### config.mk
export PLATFORM = asap7
export DESIGN_NAME = wb_bus_arbiter
export DESIGN_NICKNAME = d
export VERILOG_FILES = /design/src/rtl/wb_bus_arbiter.sv
export SDC_FILE = /design/constraint.sdc
export NUM_CORES = 1
export LEC_CHECK = 0
export BUFFER_PORTS_ARGS = -buffer_cell BUFx2_ASAP7_75t_R
export CAP_MARGIN = 30
export CORE_MARGIN = 1.2
export CORE_UTILIZATION = 35
export CORNER = BC
export CTS_BUF_LIST = BUFx16f_ASAP7_75t_R
export CTS_CLUSTER_DIAMETER = 5
export DETAILED_ROUTE_END_ITERATION = 6
export PLACE_DENSITY_LB_ADDON = 0.3
export SETUP_SLACK_MARGIN = 40.0
export SKIP_CTS_REPAIR_TIMING = 1
export SLEW_MARGIN = 10
export SYNTH_ARGS = -nofsm -noshare
export SYNTH_HDL_FRONTEND = slang
export SYNTH_SLANG_ARGS = --single-unit
export TNS_END_PERCENT = 50
### constraint.sdc
# times in ps, capacitances in fF
create_clock -name mclkp -period 246 [get_ports mclkp]
set_input_delay 49.2 -clock mclkp [delete_from_list [all_inputs] [get_ports mclkp]]
set_output_delay 49.2 -clock mclkp [all_outputs]
set_load 1 [all_outputs]
### src/rtl/wb_bus_arbiter.sv
// Two-master Wishbone arbiter and wait-state sequencer for the shared 16-bit
// system bus. Master 0 is the vm1 CPU, master 1 the serial loader / VRAM DMA.
// Ownership is round-robin without preemption; the owner is muxed onto the
// slave bus and acked either from a wait-state counter (RAM/VRAM/UART) or
// from the slave itself, with a timeout that forces termination.
module wb_bus_arbiter #(
    parameter int unsigned RD_WS = 2,
    parameter int unsigned WR_WS = 0,
    parameter int unsigned TMO   = 15
) (
    input  logic        mclkp,
    input  logic        RST,

    input  logic [15:0] m0_adr,
    input  logic [15:0] m0_dat_o,
    input  logic        m0_we,
    input  logic [1:0]  m0_sel,
    input  logic        m0_cyc,
    input  logic        m0_stb,
    output logic        m0_gnt,
    output logic        m0_ack,
    output logic        m0_err,

    input  logic [15:0] m1_adr,
    input  logic [15:0] m1_dat_o,
    input  logic        m1_we,
    input  logic [1:0]  m1_sel,
    input  logic        m1_cyc,
    input  logic        m1_stb,
    output logic        m1_gnt,
    output logic        m1_ack,
    output logic        m1_err,

    output logic [15:0] m_dat_i,

    output logic [15:0] s_adr,
    output logic [15:0] s_dat_o,
    output logic        s_we,
    output logic [1:0]  s_sel,
    output logic        s_cyc,
    output logic        s_stb,
    input  logic [15:0] s_dat_i,
    input  logic        s_self,
    input  logic        s_ack_i
);

    localparam int unsigned MAX_RW = (RD_WS > WR_WS) ? RD_WS : WR_WS;
    localparam int unsigned MAX_WS = (MAX_RW > TMO) ? MAX_RW : TMO;
    localparam int unsigned CW     = (MAX_WS < 1) ? 1 : $clog2(MAX_WS + 1);

    localparam logic [CW-1:0] RD_CNT  = CW'(RD_WS);
    localparam logic [CW-1:0] WR_CNT  = CW'(WR_WS);
    localparam logic [CW-1:0] TMO_CNT = CW'(TMO);
    localparam logic [CW-1:0] MAX_CNT = CW'(MAX_WS);

    typedef enum logic [1:0] {
        IDLE = 2'd0,
        OWN0 = 2'd1,
        OWN1 = 2'd2
    } state_t;

    state_t        state;
    state_t        state_nxt;
    logic          last_owner;
    logic          last_owner_nxt;
    logic [CW-1:0] ws_cnt;

    logic          owner1;
    logic          own_cyc;
    logic          own_stb;
    logic          ack;
    logic          timeout;

    // Next-state: round-robin on ties from IDLE, direct handover on release.
    always_comb begin
        state_nxt      = state;
        last_owner_nxt = last_owner;
        case (state)
            IDLE: begin
                if (m0_cyc && m1_cyc) begin
                    state_nxt = last_owner ? OWN0 : OWN1;
                end else if (m0_cyc) begin
                    state_nxt = OWN0;
                end else if (m1_cyc) begin
                    state_nxt = OWN1;
                end
            end
            OWN0: begin
                if (!m0_cyc) begin
                    state_nxt      = m1_cyc ? OWN1 : IDLE;
                    last_owner_nxt = 1'b0;
                end
            end
            OWN1: begin
                if (!m1_cyc) begin
                    state_nxt      = m0_cyc ? OWN0 : IDLE;
                    last_owner_nxt = 1'b1;
                end
            end
            default: begin
                state_nxt = IDLE;
            end
        endcase
    end

    // State and round-robin history registers.
    always_ff @(posedge mclkp) begin
        if (RST) begin
            state      <= IDLE;
            last_owner <= 1'b1;
        end else begin
            state      <= state_nxt;
            last_owner <= last_owner_nxt;
        end
    end

    // Owner mux onto the slave bus; M0 is the default source when idle.
    always_comb begin
        m0_gnt  = (state == OWN0);
        m1_gnt  = (state == OWN1);
        owner1  = m1_gnt;
        s_adr   = owner1 ? m1_adr   : m0_adr;
        s_dat_o = owner1 ? m1_dat_o : m0_dat_o;
        s_we    = owner1 ? m1_we    : m0_we;
        s_sel   = owner1 ? m1_sel   : m0_sel;
        own_cyc = owner1 ? m1_cyc   : m0_cyc;
        own_stb = owner1 ? m1_stb   : m0_stb;
        s_cyc   = own_cyc & (m0_gnt | m1_gnt);
        s_stb   = own_stb & (m0_gnt | m1_gnt);
    end

    // Ack generation from the wait-state counter or the self-acking slave.
    always_comb begin
        timeout = 1'b0;
        ack     = 1'b0;
        if (s_stb) begin
            if (s_self) begin
                timeout = !s_ack_i && (ws_cnt == TMO_CNT);
                ack     = s_ack_i || (ws_cnt == TMO_CNT);
            end else if (s_we) begin
                ack = (ws_cnt == WR_CNT);
            end else begin
                ack = (ws_cnt == RD_CNT);
            end
        end
        m0_ack  = ack & m0_gnt;
        m1_ack  = ack & m1_gnt;
        m0_err  = timeout & m0_gnt;
        m1_err  = timeout & m1_gnt;
        m_dat_i = timeout ? '0 : s_dat_i;
    end

    // Wait-state counter: runs while a granted strobe is pending; saturating
    // so a mid-transfer change of s_we/s_self can never wrap it.
    always_ff @(posedge mclkp) begin
        if (RST) begin
            ws_cnt <= '0;
        end else if (ack || !s_stb || (state_nxt != state)) begin
            ws_cnt <= '0;
        end else if (ws_cnt != MAX_CNT) begin
            ws_cnt <= ws_cnt + 1'b1;
        end
    end

endmodule
==> results.md, run 1 <==
- Power, Total: ~330 uW
- Worst-case clock buffer depth: 2
- Cell depth of the worst setup path: 6
- Top cell family by delay on the critical path: simple AND/OR/NAND/NOR gates
- Drt drc: 0
- Worst-skew pair later-pin latency: approximately 26 ps
- Number of H-tree levels: 1
- Syn Area/Cell: about 0.096 um^2
- Clk_skew: about 0.61 ps
- Slew margin rel.: 0.874
- Routed WL: roughly 660 um
- Switching pwr: roughly 83 uW
- Number of I/O pins: between 150 and 200
- Final Hold Vio Count: 0
- Synth top area share: 0.223
- Slew Viols, Final: 0
- Synth top cells by count: AND3x1 (40), AO21x1 (39), AND2x2 (17)
- Total grt overflow: 0
- Power density over cell area: about 11000 nW/um^2
- Via density: 6.01
- Buffers & Inverters on Critical Path: 1
- CTS buffer count: 3
- Diode count: 0
- Share of cells above drive strength 1: 0.657
- Worst hold path type: input pin to register
- Worst path slowest cell: DFFHQNx1
- Row cnt: 24
- GRT Util Overall: 0.0850
- Initial DRC count: 34
- Power share of the clock group: 0.424
- Netlist cell types: 24
- Crit path kind: register to primary output
- Synthesis Warnings: 1
- Via count: 2235
- CP Capture Type: primary output
- Peak supply drop: around 0.003 V
- Max_cap viols: 0
- Worst path arrival time: 178 ps
- Yosys reg bits: 7
- Cell Area, Placed: 28.1 um^2
- Post-layout nets: around 420
- Switching part of the total power: 0.255
- Routability cong.: roughly 0.57
- Pleak: approximately 21 nW
- Post-route cell area: 30.6 um^2
- # setup viols final: 0
- 1st-pass router iterations: 3
- Ys flop type: DFFHQNx1
- Die area: roughly 83 um^2
- Worst Path Max Fanout: 9
- Root Buffer: BUFx16f
- WL/cell: 1.77 um
- CP required: between 150 and 200 ps
- Combinational share of power: 0.430
- Internal power: 242 uW
- Syn-to-layout area delta: 94.6%
- Slowest stage delay, CP: 36 ps
- R2R cell count: 7
- Crit-path cells: OR3x2 -> NOR2x2 -> AND3x4 -> NAND2x2 -> AND2x2 -> BUFx2
- Post-Layout Cell Count: about 370
- Hold depth: 2
- Final clock period utilization by the worst path: 0.922
- Largest net degree at the start of global routing: 40
- Synth Cell Area: between 15 and 20 um^2
- FMAX: about 4400 MHz
- Placeable Area: about 43 um^2
- # placed instances: around 360
- Tightest Pin Transition: approximately 40 ps
- R2R setup slack: approximately 56 ps
- Die H: slightly above 9 um
- Clk sinks: 7
- Port bufs: roughly 150
- Top-count cell post-synth: AND3x1
- Routed Antenna Nets: 0
- Top post-synthesis cells by area: AND3x1 (22%), AO21x1 (22%), DFFHQNx1 (13%)
- Syn Nets: between 200 and 300
- Worst setup SP type: register
- Clock transition at path regs: 6 ps
- Number of global-route vias before repair: 1999
- Fraction of registers with async set/reset: 0
- Flop pwr share: 0.146
- Top cell type by total area after synthesis: AND3x1
- Initial Util: 0.365
- Tmin final: between 200 and 250 ps
- Part of the Yosys area used for sequential elements: 0.130
- Die X-Extent: between 9 and 10 um
- Filler cells: between 200 and 300
- Status: complete, no violations
- First-pass GRT wire length: just under 900 um
- RSZ-0062 raised after global routing: yes
- Detailed Place HPWL: approximately 540 um
- Post-Synthesis Cells: ~160
- CTS tree: done
cell type report:
type / instances / area [um^2] / area share
inverters: 12 / 0.554 / 0.0181
multi-input cells: 133 / 12.7 / 0.417
flip-flops and latches: 7 / 2.07 / 0.0677
well taps: 48 / 1.40 / 0.0458
clock buffers: 3 / 0.962 / 0.0315
repair buffers: 168 / 12.8 / 0.418
clock inverters: 1 / 0.0437 / 0.00143
registers in the layout, indices dropped and copies added, names as in the netlist:
name and count:
state 2, ws_cnt 4, last_owner 1
metrics by stage:
step | util | hold slack, ps | setup WS [ps] | setup TNS, ps
after global routing | 0.710 | 39.5 | 14.3 | 0
final | 0.710 | 39.8 | 19.2 | 0
after global placement | 0.652 | 56.9 | 27.6 | 0
after CTS | 0.675 | 38.6 | -2.51 | -4.73
after detailed placement | 0.652 | 57.0 | 25.8 | 0
after floorplan | - | 48.7 | 38.0 | 0
cell usage in the layout, fill, tap and decap left out, types with 2 or more instances in the layout:
cell type,count
BUFx2,147
AO21x1,39
AND3x1,38
BUFx3,18
AND2x2,17
INVx1,12
NAND2x2,5
DFFHQNx1,5
NAND2x1,4
NOR2x1,4
OR3x1,3
OA21x2,3
OAI21x1,3
OA211x2,3
BUFx16f,3
OR2x2,2
AND4x2,2
BUFx6f,2
DFFHQNx2,2
worst reg2reg max path, stage delays in order, from the launching register on:
cell and delay, ps:
DFFHQNx2 47, INVx3 9, OA21x2 20, OR5x2 33
AO31x2 19, BUFx3 16, BUFx3 14, OA211x2 27
path summary, 6_finish.rpt:
check / startpoint / endpoint
setup / recovery: ws_cnt[0] / m_dat_i[12]
hold / removal: m1_cyc / state[1]
setup reg to reg: state[0] / ws_cnt[1]
hold reg to reg: ws_cnt[2] / ws_cnt[2]
kinds of logic (layout without fill, tap and decap cells):
group / count (synthesis) / count (layout) / synth area share
compound gates: 51 / 51 / 0.311
flops: 7 / 7 / 0.130
xor+xnor: 1 / 1 / 0.0102
buf+inv: 25 / 184 / 0.100
simple gates: 79 / 81 / 0.448
power groups by stage:
stage	clock (mW)	combinational, mW	sequential [mW]
floorplan	0	0.0650	0.0481
global placement	0	0.132	0.0478
detailed placement	0	0.133	0.0479
CTS	0.139	0.133	0.0473
global route	0.142	0.146	0.0477
finish	0.138	0.140	0.0475
per-layer routing:
metal,up-vias,wire [um],global-route usage,part of all wire
M1,897,-,-,-
M2,1013,184,0.163,0.28
M3,223,280,0.149,0.42
M4,102,103,0.0378,0.16
M5,0,91,0.0713,0.14
M6,0,0,0,0
M7,-,0,0,0
No activity file was read; power rests on OpenSTA's default activity.
==> run 2, diff against run 1 <==
ABC_CLOCK_PERIOD_IN_PS = 246   (was default)
BUFFER_PORTS_ARGS = -buffer_cell BUFx3_ASAP7_75t_R   (was -buffer_cell BUFx2_ASAP7_75t_R)
==> results.md, run 2 (synthesis results as in run 1) <==
- Via density: 6.17 (was 6.01)
- Initial DRC count: 29 (was 34)
- Number of I/O pins: 153 (unchanged)
- WL/cell: 1.89 um (was 1.77 um)
- Worst setup path endpoint: m0_ack (was m_dat_i[12])
- Detailed Place HPWL: 577 um (was 539 um)
- Tmin final: 230 ps (was 227 ps)
- Switching pwr: 86.0 uW (was 82.8 uW)
- Drt drc: 0 (unchanged)
- Setup TNS: 0 ps (unchanged)
- Clk sinks: 7 (unchanged)
- Clock transition at path regs: 6 ps (about the same)
- CTS buffer count: 3 (unchanged)
- Most frequent cells in the layout: BUFx3 (161), AO21x1 (39), AND3x1 (38) (was BUFx2 (147), AO21x1 (39), AND3x1 (38))
- Cell depth of the worst setup path: 6 (unchanged)
- Worst hold path type: input pin to register (unchanged)
- Post-route cell area: 33.6 um^2 (was 30.6 um^2)
- # placed instances: 359 (unchanged)
- Peak supply drop: 0.00303 V (was 0.00308 V)
- FMAX: 4350 MHz (was 4410 MHz)
- Die X-Extent: 9.10 um (unchanged)
- Tightest Pin Transition: 47.9 ps (was 40.5 ps)
- Crit path kind: register to primary output (unchanged)
- Worst hold slack: 36.2 ps (was 39.8 ps)
- Top cell family by delay on the critical path: simple AND/OR/NAND/NOR gates (unchanged)
- Worst setup startpoint: state[1] (was ws_cnt[0])
- # setup viols final: 0 (unchanged)
- Power density over cell area: 10600 nW/um^2 (about the same)
- Die area: 82.8 um^2 (unchanged)
- Internal power: 269 uW (was 242 uW)
- CP required: 197 ps (about the same)
- Crit-path most repeated cell: BUFx3
- Reg-to-reg critical path startpoint: state[0] (unchanged)
- Initial Util: 0.365 (unchanged)
- Flop pwr share: 0.133 (was 0.146)
- Worst Path Max Fanout: 4 (was 9)
- Root Buffer: BUFx16f (unchanged)
- GRT Util Overall: 0.0909 (was 0.0850)
- Final Hold Vio Count: 0 (unchanged)
- Final clock period utilization by the worst path: 0.934 (was 0.922)
- Max_cap viols: 0 (unchanged)
- Buffers & Inverters on Critical Path: 2 (was 1)
- Post-layout nets: 423 (was 419)
- Reg-to-Reg End: ws_cnt[2] (was ws_cnt[1])
- First-pass GRT wire length: 953 um (was 881 um)
- Row cnt: 24 (unchanged)
- M4 WL post-DR: 100 um (was 103 um)
- Port bufs: 152 (unchanged)
- Number of global-route vias before repair: 2035 (was 1999)
- Share of cells above drive strength 1: 0.659 (was 0.657)
- CP Capture Type: primary output (unchanged)
- Slowest stage delay, CP: 40 ps (was 36 ps)
- Power share of the clock group: 0.388 (was 0.424)
- Largest Register: ws_cnt (unchanged)
- R2R cell count: 6 (was 7)
- Clk_skew: 0.695 ps (was 0.613 ps)
- Switching part of the total power: 0.242 (was 0.255)
- Die H: 9.10 um (unchanged)
- Total grt overflow: 0 (unchanged)
- Status: complete, no violations (unchanged)
- Slew Viols, Final: 0 (unchanged)
- Routed WL: 712 um (was 660 um)
- Combinational share of power: 0.480 (was 0.430)
- Post-Layout Cell Count: 376 (was 372)
- Commonest non-fill, non-tap cell in the layout: BUFx3 (was BUFx2)
- Pleak: 25.6 nW (was 20.9 nW)
- Routed Antenna Nets: 0 (unchanged)
- Number of H-tree levels: 1 (unchanged)
- Routability cong.: 0.558 (was 0.567)
- Worst path arrival time: 180 ps (was 178 ps)
- Registers with the most flip-flops: ws_cnt x4, state x2, last_owner x1 (unchanged)
- Slew margin rel.: 0.850 (was 0.874)
- WL M2: 216 um (was 184 um)
- Worst-case clock buffer depth: 2 (unchanged)
- Worst-skew pair later-pin latency: 26 ps (about the same)
- RSZ-0062 raised after global routing: yes (unchanged)
- Worst path slowest cell: DFFHQNx1 (unchanged)
- Power, Total: 355 uW (was 325 uW)
- 1st-pass router iterations: 4 (was 3)
- R2R setup slack: 61 ps (was 56 ps)
- Placeable Area: 43.0 um^2 (unchanged)
- Via count: 2321 (was 2235)
- Cell Area, Placed: 30.3 um^2 (was 28.1 um^2)
- CTS tree: done (unchanged)
- Max reg flops: 4 (unchanged)
- Diode count: 0 (unchanged)
- Worst setup SP type: register (unchanged)
- Largest net degree at the start of global routing: 40 (unchanged)
- Detailed-routed wire length on M3: 296 um (was 280 um)
- Crit-path cells: BUFx3 -> OA21x2 -> OR5x2 -> AO31x2 -> NOR2x1 -> BUFx3 (was OR3x2 -> NOR2x2 -> AND3x4 -> NAND2x2 -> AND2x2 -> BUFx2)
- Syn-to-layout area delta: 114% (was 94.6%)
[run 2: cell types whose count changed in the layout (fill, tap and decap cells not counted), sizes merged]
cell  delta
BUF      +4
[run 2: layer usage]
layer | GRT usage | vias to the layer above | share of wire
M3 | 0.165 | 220 | 0.42
M2 | 0.167 | 1095 | 0.30
M6 | 0 | 0 | 0
M7 | 0 | - | 0
M1 | - | 905 | -
M4 | 0.0393 | 101 | 0.14
M5 | 0.0777 | 0 | 0.14
[run 2: final cells by class]
class / instances / area (um^2)
clock buffer: 3 / 0.962
multi-input combinational: 133 / 12.7
tap: 48 / 1.40
timing repair buffer: 172 / 15.9
clock inverter: 1 / 0.0437
inverter: 12 / 0.554
fill: 269 / 9.42
sequential: 7 / 2.04
[run 2: power by group through the flow]
stage	sequential (mW)	clock (mW)	combinational (mW)
2_1_floorplan	0.0481	0	0.0650
3_3_place_gp	0.0475	0	0.155
3_5_place_dp	0.0476	0	0.156
4_1_cts	0.0469	0.139	0.156
5_1_grt	0.0472	0.141	0.176
6_report	0.0471	0.138	0.170
[run 2: worst min path at each step]
stage                     slack (ps)  cells after the start         to       from
after floorplan                   49                      1   state[0]     m0_cyc
after global placement            57                      3  ws_cnt[3]  ws_cnt[1]
after detailed placement          57                      2  ws_cnt[3]  ws_cnt[3]
after CTS                         36                      2   state[0]     m0_cyc
after global routing              36                      2   state[0]     m0_cyc
final                             36                      2   state[0]     m0_cyc
[run 2: per-stage QoR]
step	setup slack, ps	utilization
after CTS	2.60	0.727
after global placement	33.8	0.703
after detailed placement	31.1	0.703
final	16.3	0.781
after global routing	12.3	0.781
after floorplan	38.0	-
==> run 3, diff against run 2 <==
ABC_AREA = 1   (was default)
CELL_PAD_IN_SITES_DETAIL_PLACEMENT = 0   (was default)
CELL_PAD_IN_SITES_GLOBAL_PLACEMENT = 1   (was default)
CORE_UTILIZATION = 25   (was 35)
==> results.md, run 3 <==
- Internal power: 282 uW (was 269 uW)
- Port bufs: 152 (unchanged)
- Commonest non-fill, non-tap cell in the layout: BUFx3 (unchanged)
- WL/cell: 1.73 um (was 1.89 um)
- Worst hold path type: input pin to register (unchanged)
- Number of global-route vias before repair: 2137 (was 2035)
- Clock transition at path regs: 6 ps (about the same)
- FMAX: 4210 MHz (was 4350 MHz)
- Detailed Place HPWL: 600 um (was 577 um)
- Worst-case clock buffer depth: 2 (unchanged)
- Slew Viols, Final: 0 (unchanged)
- R2R setup slack: 67 ps (was 61 ps)
- Die H: 11.1 um (was 9.10 um)
- Combinational share of power: 0.518 (was 0.480)
- CP Capture Type: primary output (unchanged)
- Switching part of the total power: 0.278 (was 0.242)
- Worst-skew pair later-pin latency: 27 ps (was 26 ps)
- Reg-to-reg critical path startpoint: state[1] (was state[0])
- # setup viols final: 0 (unchanged)
- Max_cap viols: 0 (unchanged)
- First-pass GRT wire length: 1040 um (was 953 um)
- Initial DRC count: 30 (was 29)
- Crit path kind: register to primary output (unchanged)
- Yosys reg bits: 7 (unchanged)
- 1st-pass router iterations: 2 (was 4)
- Synth Cell Area: 19.1 um^2 (was 15.7 um^2)
- Power share of the clock group: 0.357 (was 0.388)
- Worst setup SP type: register (unchanged)
- Clk_skew: 0.614 ps (was 0.695 ps)
- Diode count: 0 (unchanged)
- Placeable Area: 72.8 um^2 (was 43.0 um^2)
- Synth top cells by count: AND3x1 (39), AO21x1 (38), NOR2x1 (13) (was AND3x1 (40), AO21x1 (39), AND2x2 (17))
- Largest Register: ws_cnt (unchanged)
- Worst Path Max Fanout: 8 (was 4)
- Hold Path Sink: state[0] (unchanged)
- Via density: 5.63 (was 6.17)
- Status: complete, no violations (unchanged)
- Worst path arrival time: 189 ps (was 180 ps)
- Flop pwr share: 0.124 (was 0.133)
- R2R cell count: 9 (was 6)
- Number of H-tree levels: 1 (unchanged)
- Tightest Pin Transition: 57.8 ps (was 47.9 ps)
- Setup TNS: 0 ps (unchanged)
- Syn Nets: 276 (was 257)
- Largest net degree at the start of global routing: 34 (was 40)
- Root Buffer: BUFx16f (unchanged)
- Hold Path Origin: RST (was m0_cyc)
- CP required: 197 ps (about the same)
- Routed WL: 717 um (was 712 um)
- Worst setup startpoint: state[0] (was state[1])
- Peak supply drop: 0.00295 V (was 0.00303 V)
- Registers with the most flip-flops: ws_cnt x4, state x2, last_owner x1 (unchanged)
- Post-Synthesis Cells: 182 (was 163)
- Cell Area, Placed: 33.4 um^2 (was 30.3 um^2)
- Drt drc: 0 (unchanged)
- Fraction of registers with async set/reset: 0 (unchanged)
- Top post-synthesis cells by area: AND3x1 (18%), AO21x1 (17%), DFFHQNx1 (11%) (was AND3x1 (22%), AO21x1 (22%), DFFHQNx1 (13%))
- CTS buffer count: 3 (unchanged)
- Routability cong.: 0.554 (was 0.558)
- Netlist cell types: 24 (unchanged)
- Clk sinks: 7 (unchanged)
- Final Hold Vio Count: 0 (unchanged)
- Top cell type by total area after synthesis: AND3x1 (unchanged)
- Initial Util: 0.263 (was 0.365)
- RSZ-0062 raised after global routing: yes (unchanged)
- Die area: 124 um^2 (was 82.8 um^2)
- Share of cells above drive strength 1: 0.623 (was 0.659)
- Part of the Yosys area used for sequential elements: 0.107 (was 0.130)
- GRT Util Overall: 0.0647 (was 0.0909)
- Via count: 2336 (was 2321)
- Slew margin rel.: 0.819 (was 0.850)
- Post-layout nets: 448 (was 423)
- Reg-to-Reg End: ws_cnt[0] (was ws_cnt[2])
- Top-count cell post-synth: AND3x1 (unchanged)
- Tmin final: 238 ps (was 230 ps)
- Worst slack, placed: 19.2 ps (was 31.1 ps)
- Synth top area share: 0.178 (was 0.223)
- Syn-to-layout area delta: 93.4% (was 114%)
- Hold depth: 2 (unchanged)
- Number of I/O pins: 153 (unchanged)
- Post-route setup slack: 8.22 ps (was 16.3 ps)
- Die X-Extent: 11.1 um (was 9.10 um)
- Power density over cell area: 10600 nW/um^2 (about the same)
- Routed Antenna Nets: 0 (unchanged)
- Synthesis Warnings: 1 (unchanged)
- Filler cells: 395 (was 269)
- Switching pwr: 109 uW (was 86.0 uW)
- Row cnt: 31 (was 24)
- Final clock period utilization by the worst path: 0.967 (was 0.934)
- CTS tree: done (unchanged)
- Pleak: 27.4 nW (was 25.6 nW)
- Max reg flops: 4 (unchanged)
- Power, Total: 391 uW (was 355 uW)
- Total grt overflow: 0 (unchanged)
- Syn Area/Cell: 0.105 um^2 (was 0.0963 um^2)
- Most frequent cells in the layout: BUFx3 (176), AND3x1 (39), AO21x1 (38) (was BUFx3 (161), AO21x1 (39), AND3x1 (38))
- Post-route cell area: 37.0 um^2 (was 33.6 um^2)
- Ys flop type: DFFHQNx1 (unchanged)
==> run 3: cell types whose count changed after synthesis, moves of 3 or more <==
cell and change:
NOR2x1 +8, AOI21x1 +4, INVx5 +3, NAND2x2 +5, AND2x2 -8, OR3x1 -3
NOR3x1 +5, AND2x4 +11
==> run 3: power by group through the flow <==
stage	combinational, mW	clock [mW]	sequential (mW)
finish	0.203	0.140	0.0486
global route	0.212	0.143	0.0487
CTS	0.185	0.141	0.0494
detailed placement	0.185	0	0.0500
global placement	0.185	0	0.0500
floorplan	0.0927	0	0.0480
==> run 3: worst max path at each step <==
stage / depth (start not counted) / endpoint
floorplan: 9 / m_dat_i[10]
global placement: 8 / m_dat_i[2]
global route: 9 / m_dat_i[4]
finish: 9 / m_dat_i[4]
CTS: 8 / m_dat_i[1]
detailed placement: 8 / m_dat_i[1]
==> run 3: through the flow <==
stage                      util  hold slack, ps  std cells
after floorplan               -            43.9        182
after global placement    0.459            49.7        388
after detailed placement  0.459            50.1        388
after CTS                 0.473            28.8        392
after global routing      0.508            30.5        415
final                     0.508            30.7        415
==> run 3: layout make-up <==
| cell class | instances | area [um^2] | area share |
|---|---|---|---|
| repair buffers | 180 | 16.0 | 0.431 |
| multi-input cells | 147 | 15.2 | 0.412 |
| flip-flops and latches | 7 | 2.06 | 0.0556 |
| well taps | 62 | 1.81 | 0.0489 |
| clock buffers | 3 | 0.962 | 0.0260 |
| inverters | 14 | 0.816 | 0.0221 |
| repair inverters | 1 | 0.102 | 0.00276 |
| clock inverters | 1 | 0.0583 | 0.00158 |
==> run 3: worst max-delay path, cell delays in order (launching register included) <==
cell	delay, ps
DFFHQNx2	46
BUFx6f	18
INVx6	6
NOR2x2	10
NAND2x2	13
NAND2x2	8
AND2x4	19
INVx5	10
AND2x2	15
BUFx3	12
==> run 3: layer usage <==
| metal | part of all wire | wire (um) | GRT usage | vias up |
|---|---|---|---|---|
| M7 | 0 | 0 | 0 | - |
| M6 | 0 | 0 | 0 | 0 |
| M5 | 0.14 | 100 | 0.0531 | 0 |
| M4 | 0.13 | 92 | 0.0276 | 90 |
| M3 | 0.38 | 269 | 0.102 | 194 |
| M2 | 0.36 | 255 | 0.140 | 1086 |
| M1 | - | - | - | 966 |
==> run 3: cells by family after synthesis <==
logic type	synth area share
compound gates	0.285
simple gates	0.495
flops	0.107
buf+inv	0.113
